===== config.mk =====
export PLATFORM = asap7
export DESIGN_NAME = pin_entry_collector
export DESIGN_NICKNAME = d
export VERILOG_FILES = /design/src/rtl/parking_pkg.sv /design/src/rtl/idle_timer.sv /design/src/rtl/pin_entry_collector.sv
export SDC_FILE = /design/constraint.sdc
export NUM_CORES = 1
export LEC_CHECK = 0
export ABC_AREA = 1
export BUFFER_PORTS_ARGS = -buffer_cell BUFx2_ASAP7_75t_R
export CORE_MARGIN = 1
export CORE_UTILIZATION = 35
export CORNER = TC
export CTS_CLUSTER_DIAMETER = 5
export DETAILED_ROUTE_END_ITERATION = 16
export GPL_TIMING_DRIVEN = 0
export PLACE_DENSITY_LB_ADDON = 0.25
export RECOVER_POWER = 50
export SLEW_MARGIN = 20
export SYNTH_ARGS = -nofsm -noshare
export SYNTH_HDL_FRONTEND = slang
export SYNTH_SLANG_ARGS = --single-unit

===== constraint.sdc =====
# times in ps, capacitances in fF
create_clock -name clk -period 290 [get_ports clk]
set_input_delay 43.5 -clock clk [delete_from_list [all_inputs] [get_ports clk]]
set_output_delay 43.5 -clock clk [all_outputs]
set_load 3 [all_outputs]

===== src/rtl/parking_pkg.sv =====
// Shared definitions for the parking access keypad front-end:
// key codes, entry FSM states and PIN arithmetic helpers.
package parking_pkg;

    localparam int PIN_W = 9;
    localparam int ACC_W = 10;

    localparam logic [3:0] KEY_CLEAR = 4'hA;
    localparam logic [3:0] KEY_ENTER = 4'hB;

    typedef enum logic [1:0] {
        ST_IDLE    = 2'd0,
        ST_COLLECT = 2'd1,
        ST_SUBMIT  = 2'd2
    } entry_state_t;

    function automatic logic is_digit(input logic [3:0] code);
        return code <= 4'd9;
    endfunction

    // acc*10 + d using shifts; three digits top out at 999, so 10 bits never wrap.
    function automatic logic [ACC_W-1:0] times_ten_plus(input logic [ACC_W-1:0] a,
                                                        input logic [3:0]       d);
        return (a << 3) + (a << 1) + {{(ACC_W-4){1'b0}}, d};
    endfunction

endpackage


===== src/rtl/idle_timer.sv =====
// Inactivity timer: counts enabled cycles since the last clear and flags
// the cycle in which the terminal count is reached without a clear.
module idle_timer #(
    parameter int TERMINAL = 1000
) (
    input  logic clk,
    input  logic rst,
    input  logic clear,
    input  logic enable,
    output logic expired
);

    localparam int CW = (TERMINAL > 2) ? $clog2(TERMINAL) : 1;
    localparam logic [CW-1:0] LAST = CW'(TERMINAL - 1);

    logic [CW-1:0] count;

    // Saturates at LAST so a stalled owner never sees the counter wrap.
    always_ff @(posedge clk) begin
        if (rst || clear || !enable) begin
            count <= '0;
        end else if (count != LAST) begin
            count <= count + CW'(1);
        end
    end

    assign expired = enable && !clear && (count == LAST);

endmodule


===== src/rtl/pin_entry_collector.sv =====
// Keypad entry collector: assembles decimal keystrokes into a binary PIN
// and hands it to the parking controller as a single-cycle strobe.
module pin_entry_collector
    import parking_pkg::*;
#(
    parameter int MAX_DIGITS     = 3,
    parameter int TIMEOUT_CYCLES = 1000
) (
    input  logic             clk,
    input  logic             rst,
    input  logic             arm,
    input  logic             key_valid,
    input  logic [3:0]       key_code,
    output logic [PIN_W-1:0] pin_value,
    output logic             pin_valid,
    output logic             entry_error,
    output logic             entry_busy,
    output logic [1:0]       digit_count
);

    localparam logic [1:0]       MAX_CNT = 2'(MAX_DIGITS);
    localparam logic [ACC_W-1:0] PIN_MAX = ACC_W'((1 << PIN_W) - 1);

    entry_state_t     state, state_next;
    logic [ACC_W-1:0] acc, acc_next;
    logic             ovf, ovf_next;
    logic [1:0]       count_next;
    logic [PIN_W-1:0] pin_value_next;
    logic             pin_valid_next;
    logic             error_next;
    logic             timer_expired;

    idle_timer #(
        .TERMINAL(TIMEOUT_CYCLES)
    ) u_idle_timer (
        .clk    (clk),
        .rst    (rst),
        .clear  (key_valid),
        .enable (state == ST_COLLECT),
        .expired(timer_expired)
    );

    always_ff @(posedge clk) begin
        if (rst) begin
            state       <= ST_IDLE;
            acc         <= '0;
            ovf         <= 1'b0;
            digit_count <= '0;
            pin_value   <= '0;
            pin_valid   <= 1'b0;
            entry_error <= 1'b0;
            entry_busy  <= 1'b0;
        end else begin
            state       <= state_next;
            acc         <= acc_next;
            ovf         <= ovf_next;
            digit_count <= count_next;
            pin_value   <= pin_value_next;
            pin_valid   <= pin_valid_next;
            entry_error <= error_next;
            entry_busy  <= (state_next != ST_IDLE);
        end
    end

    // Priority in COLLECT: disarm, then key, then timeout.
    always_comb begin
        state_next     = state;
        acc_next       = acc;
        ovf_next       = ovf;
        count_next     = digit_count;
        pin_value_next = pin_value;
        pin_valid_next = 1'b0;
        error_next     = 1'b0;

        case (state)
            ST_IDLE: begin
                if (arm && key_valid && is_digit(key_code)) begin
                    acc_next   = {{(ACC_W-4){1'b0}}, key_code};
                    count_next = 2'd1;
                    state_next = ST_COLLECT;
                end
            end
            ST_COLLECT: begin
                if (!arm) begin
                    state_next = ST_IDLE;
                end else if (key_valid) begin
                    if (is_digit(key_code)) begin
                        if (digit_count < MAX_CNT) begin
                            acc_next   = times_ten_plus(acc, key_code);
                            count_next = digit_count + 2'd1;
                        end else begin
                            ovf_next = 1'b1;
                        end
                    end else if (key_code == KEY_CLEAR) begin
                        acc_next   = '0;
                        count_next = '0;
                        ovf_next   = 1'b0;
                    end else if (key_code == KEY_ENTER) begin
                        if (ovf || (acc > PIN_MAX) || (digit_count == 2'd0)) begin
                            error_next = 1'b1;
                            state_next = ST_IDLE;
                        end else begin
                            pin_value_next = acc[PIN_W-1:0];
                            pin_valid_next = 1'b1;
                            state_next     = ST_SUBMIT;
                        end
                    end
                end else if (timer_expired) begin
                    error_next = 1'b1;
                    state_next = ST_IDLE;
                end
            end
            ST_SUBMIT: begin
                state_next = ST_IDLE;
            end
            default: begin
                state_next = ST_IDLE;
            end
        endcase

        // Every path back to IDLE throws the partial entry away.
        if (state_next == ST_IDLE) begin
            acc_next   = '0;
            count_next = '0;
            ovf_next   = 1'b0;
        end
    end

endmodule


==> impl_metrics.json, run 1 <==
{
  "status": "complete, but fails checks",
  "failed_checks": "setup timing",
  "overflow": 0,
  "via_per_inst": 5.47,
  "syn_to_final_growth_pct": 15.9,
  "hold_viol": 0,
  "path_clk_slew_ps": 35,
  "dp_hpwl_um": 419,
  "gp_congestion": 0.510,
  "start_util_pct": 36.3,
  "yosysWarnings": 1,
  "clk_latency_ps": 53,
  "worst_pin_slew_ps": 78.6,
  "path_class": "register to register",
  "dieArea_um2": 138,
  "cts_root_buf": "BUFx2",
  "async_flop_share_pct": 0,
  "grt_setup_unrepaired": "yes",
  "synth_area_per_cell_um2": 0.120,
  "path_max_fanout": 4,
  "layout_common_cells": "49 x INVx1, 36 x DFFHQNx1, 30 x BUFx2",
  "leakage_nw": 37.0,
  "nets": 322,
  "fin_util_pct": 42.1,
  "ys_seq_area_share_pct": 32.6,
  "layout_commonest_cell": "INVx1",
  "timing.fmax_mhz": 3350,
  "cts_sinks": 37,
  "grt_pass1_wl_um": 890,
  "synth_fa_ha_area_share_pct": 2.02,
  "cp-end-kind": "register",
  "fin_skew_ps": 4.39,
  "slew_viol_final": 0,
  "grt_util_all_layers_pct": 4.93,
  "required_ps": 331,
  "cts_buffer_depth": 2,
  "post-route-min-period_ps": 299,
  "grt_pass1_vias": 2061,
  "synth_compound_area_share_pct": 21.5,
  "relSlewSlack_pct": 75.4,
  "syn_nets": 286,
  "nFillCells": 501,
  "drv_cap": 0,
  "synth-simple-area-share_pct": 25.2,
  "ioPinCount": 22,
  "drcViolationCount": 0,
  "drtIter0Drc": 36,
  "ys_ff_latch": 37,
  "period_share_pct": 103,
  "numCtsBuffers": 5,
  "synth_comb_area_leader": "simple AND/OR/NAND/NOR gates",
  "num_vias": 2096,
  "dpl-instance-area_um2": 36.7,
  "htreeDepth": 2,
  "io_buffers": 20,
  "finalSetupViolCount": 5,
  "startpoint_type": "register",
  "drive_gt1_share_pct": 37.7,
  "synthFlopType": "DFFHQNx1",
  "rows": 35,
  "ys_types": 35,
  "postRouteAntennaNets": 0,
  "cts_hold_buf": 0,
  "num_antenna_cells": 0,
  "synthXorXnorAreaFrac_pct": 8.71,
  "firstDrtPassIters": 2,
  "fin_area_um2": 38.4,
  "coreArea_um2": 91.3,
  "synth_area_um2": 33.1,
  "power_density_nw_per_um2": 7340,
  "ir_drop_mv": 2.04,
  "total_power_mw": 0.282,
  "chipHeight_um": 11.7,
  "wl_um": 520,
  "die_w_um": 11.7,
  "grt_start_max_net_pins": 12,
  "crit_arrival_ps": 340,
  "cts_tree": "built",
  "hold_class": "input port to register",
  "wl_per_cell_um": 1.36,
  "setup_ws_ps": -8.61,
  "syn_inst": 276
}
## area by class of cell
class,instances,area [µm²],area share [%]
inverters,56,2.65,6.91
flip-flops and latches,37,10.8,28.1
multi-input cells,175,19.2,49.9
clock buffers,8,0.846,2.20
repair buffers,29,2.25,5.84
well taps,70,2.04,5.31
plain buffers,8,0.671,1.75
## registers in the layout, indices dropped and copies added, names as in the netlist
register,flops
pin_valid,1
ovf,1
digit_count,2
entry_error,1
entry_busy,1
acc,10
u_idle_timer.count,10
pin_value,9
state,2
## layer usage
metal / routed length [µm] / GRT usage (%) / vias up
M1: - / - / 936
M4: 24 / 1.65 / 14
M7: 0 / 0 / -
M6: 0 / 0 / 0
M2: 235 / 11.3 / 1098
M3: 249 / 9.85 / 48
M5: 10 / 1.16 / 0
## logic make-up after synthesis
family	after synthesis
adder cells (fa/ha/maj)	4
AO/OA/AOI/OAI	65
AND/OR/NAND/NOR	88
buffers and inverters	64
XOR/XNOR	18
flip-flops	37
## synthesized netlist by cell type, types with 4 or more instances
| master | n | share of area [%] |
|---|---|---|
| XNOR2x2 | 4 | 1.9 |
| OA21x2 | 16 | 4.9 |
| NAND2x1 | 14 | 3.7 |
| OR2x2 | 4 | 1.1 |
| AND3x1 | 18 | 4.8 |
| AOI21x1 | 21 | 7.4 |
| AO21x1 | 12 | 3.2 |
| OAI21x1 | 10 | 3.5 |
| BUFx2 | 4 | 0.88 |
| XOR2x2 | 14 | 6.8 |
| INVx1 | 50 | 6.6 |
| AND2x2 | 15 | 4.0 |
| DFFHQNx1 | 37 | 33 |
| NOR2x1 | 22 | 5.8 |
## critical path, stage by stage (launching register included)
cell and delay [ps]:
DFFHQNx1 74, FAx1 66, AND2x2 32, MAJx2 35
BUFx3 23, XOR2x2 32, AOI22x1 11, NOR2x1 12
## final timing paths
check | start | to | slack, ps | depth (start not counted)
hold reg to reg | u_idle_timer.count[6] | u_idle_timer.count[6] | 64 | 2
setup reg to reg | acc[0] | acc[5] | -9 | 7
hold / removal | key_code[2] | acc[2] | 26 | 4
setup / recovery | acc[0] | acc[5] | -9 | 7
## where the power goes
group | switching, mW | internal (mW)
Combinational | 0.0170 | 0.0123
Sequential | 0.000881 | 0.151
Clock | 0.0515 | 0.0497
## stage by stage
stage	cells	setup TNS [ps]	setup slack [ps]	hold WS (ps)
floorplan	276	-21.6	-8.03	60.6
global placement	366	-96.2	-23.8	65.0
detailed placement	366	-104	-25.4	65.8
CTS	380	-22.2	-7.96	25.2
global route	383	-94.0	-24.2	25.7
finish	383	-20.2	-8.61	25.6
## repair_timing
item | CTS | global route
cloned | 0 | 0
setup endpoints to repair | 8 | 8
resized for setup | 2 | 0
pin swaps | 3 | 6
setup buffers | 6 | 3
Note: power is estimated with default switching activity, not from simulation.
==> run 2, diff against run 1 <==
--- a/config.mk
+++ b/config.mk
@@ -12,7 +12,6 @@
 export CORNER = TC
 export CTS_CLUSTER_DIAMETER = 5
 export DETAILED_ROUTE_END_ITERATION = 16
-export GPL_TIMING_DRIVEN = 0
 export PLACE_DENSITY_LB_ADDON = 0.25
 export RECOVER_POWER = 50
 export SLEW_MARGIN = 20
==> run 2 against run 1 <==
Compared with the run above:
- the run still ends with setup timing unresolved
- register-to-register slack better by 6 ps
- flip-flop and latch count unchanged
- sequential power hardly changed
- highest routed layer unchanged
- non-clock buffer count is the same
- setup slack better by 5.9 ps
==> impl_metrics.json, run 2 (synthesis results as in run 1) <==
{
  "status": "complete, but fails checks",
  "failed_checks": "setup timing",
  "drcViolationCount": 0,
  "wl_um": 543,
  "crit_arrival_ps": 334,
  "clk_latency_ps": 55,
  "via_per_inst": 5.60,
  "path_class": "register to register",
  "grt_pass1_vias": 2101,
  "hold_class": "input port to register",
  "layout_common_cells": "50 x INVx1, 36 x DFFHQNx1, 27 x BUFx2",
  "setup_ws_ps": -2.75,
  "timing.fmax_mhz": 3420,
  "total_power_mw": 0.296,
  "path_clk_slew_ps": 38,
  "drive_gt1_share_pct": 37.1,
  "syn_to_final_growth_pct": 16.3,
  "die_w_um": 11.7,
  "worst_pin_slew_ps": 81.1,
  "numCtsBuffers": 5,
  "finalSetupTns_ps": -3.92,
  "firstDrtPassIters": 3,
  "cts_sinks": 37,
  "wl_per_cell_um": 1.42,
  "postRouteAntennaNets": 0,
  "hold_viol": 0,
  "grt_pass1_wl_um": 926,
  "m2_usage_pct": 11.5,
  "post-route-min-period_ps": 293,
  "overflow": 0,
  "dp_hpwl_um": 427,
  "nets": 322,
  "period_share_pct": 101,
  "grt_setup_unrepaired": "yes",
  "grt_start_max_net_pins": 21,
  "drv_cap": 0,
  "slew_viol_final": 0,
  "ioPinCount": 22,
  "gr-usage-m4_pct": 1.82,
  "ctsResizeCount": 0,
  "rows": 35,
  "top_usage_layer": "M2",
  "drtIter0Drc": 28,
  "relSlewSlack_pct": 74.7,
  "grt_util_all_layers_pct": 5.14,
  "finalSetupViolCount": 2,
  "chipHeight_um": 11.7,
  "cp-end-kind": "register",
  "coreArea_um2": 91.3,
  "cts_root_buf": "BUFx2",
  "start_util_pct": 36.3,
  "power_density_nw_per_um2": 7680,
  "required_ps": 332,
  "fin_skew_ps": 5.34,
  "gp_congestion": 0.518,
  "path_max_fanout": 4,
  "pre_cts_slack_ps": -10.0,
  "top_regs": "acc x10, u_idle_timer.count x10, pin_value x9",
  "io_buffers": 21,
  "startpoint_type": "register",
  "cts_buffer_depth": 2,
  "layout_commonest_cell": "INVx1",
  "nFillCells": 493,
  "num_antenna_cells": 0,
  "htreeDepth": 2,
  "use_m3_pct": 10.4,
  "cts_tree": "built",
  "leakage_nw": 37.1,
  "num_vias": 2143,
  "ir_drop_mv": 2.57,
  "dieArea_um2": 138
}
==> run 2: final cells by class <==
cell class	count	area [µm²]	share of cell area, %
clock inverters	1	0.0729	0.189
inverters	56	2.64	6.85
flip-flops and latches	37	10.8	28.0
clock buffers	7	0.919	2.38
repair buffers	37	2.97	7.72
multi-input cells	175	19.1	49.5
well taps	70	2.04	5.30
==> run 2: worst paths after layout <==
| kind | startpoint | end | slack, ps | cells past startpoint |
|---|---|---|---|---|
| setup / recovery | acc[0] | acc[8] | -3 | 8 |
| hold / removal | rst | entry_error | 23 | 3 |
| setup reg to reg | acc[0] | acc[8] | -3 | 8 |
| hold reg to reg | u_idle_timer.count[6] | u_idle_timer.count[6] | 65 | 2 |
==> run 2: power breakdown <==
part / internal, mW / switching [mW]
combinational: 0.0130 / 0.0172
sequential: 0.151 / 0.000925
clock: 0.0593 / 0.0549
==> run 2: metal layers <==
layer / wire, µm / vias up / share of wire (%)
M1: - / 936 / -
M2: 237 / 1143 / 44
M3: 265 / 47 / 49
M4: 29 / 17 / 5.3
M5: 11 / 0 / 2.0
M6: 0 / 0 / 0
M7: 0 / - / 0
==> run 2: metrics by stage <==
step	hold WS, ps	instances	util [%]	area, µm²
2_1_floorplan	60.6	276	-	33.2
3_3_place_gp	65.1	372	40.8	37.3
3_5_place_dp	65.6	372	40.8	37.3
4_1_cts	21.7	382	42.1	38.5
5_1_grt	22.4	383	42.2	38.5
6_report	22.7	383	42.2	38.5
==> run 2: timing repair <==
item | CTS | global route
hold endpoints to repair | 0 | 0
setup endpoints to repair | 5 | 5
hold buffers | 0 | 0
pin swaps | 4 | 0
setup buffers | 2 | 1
==> run 2: worst max-delay path, stage by stage, from the launching register on <==
cell and delay [ps]:
DFFHQNx1 72, FAx1 68, AND2x2 31, MAJx2 35
AOI21x1 20, OAI21x1 15, AOI21x1 15, NAND2x1 13
AOI21x1 12
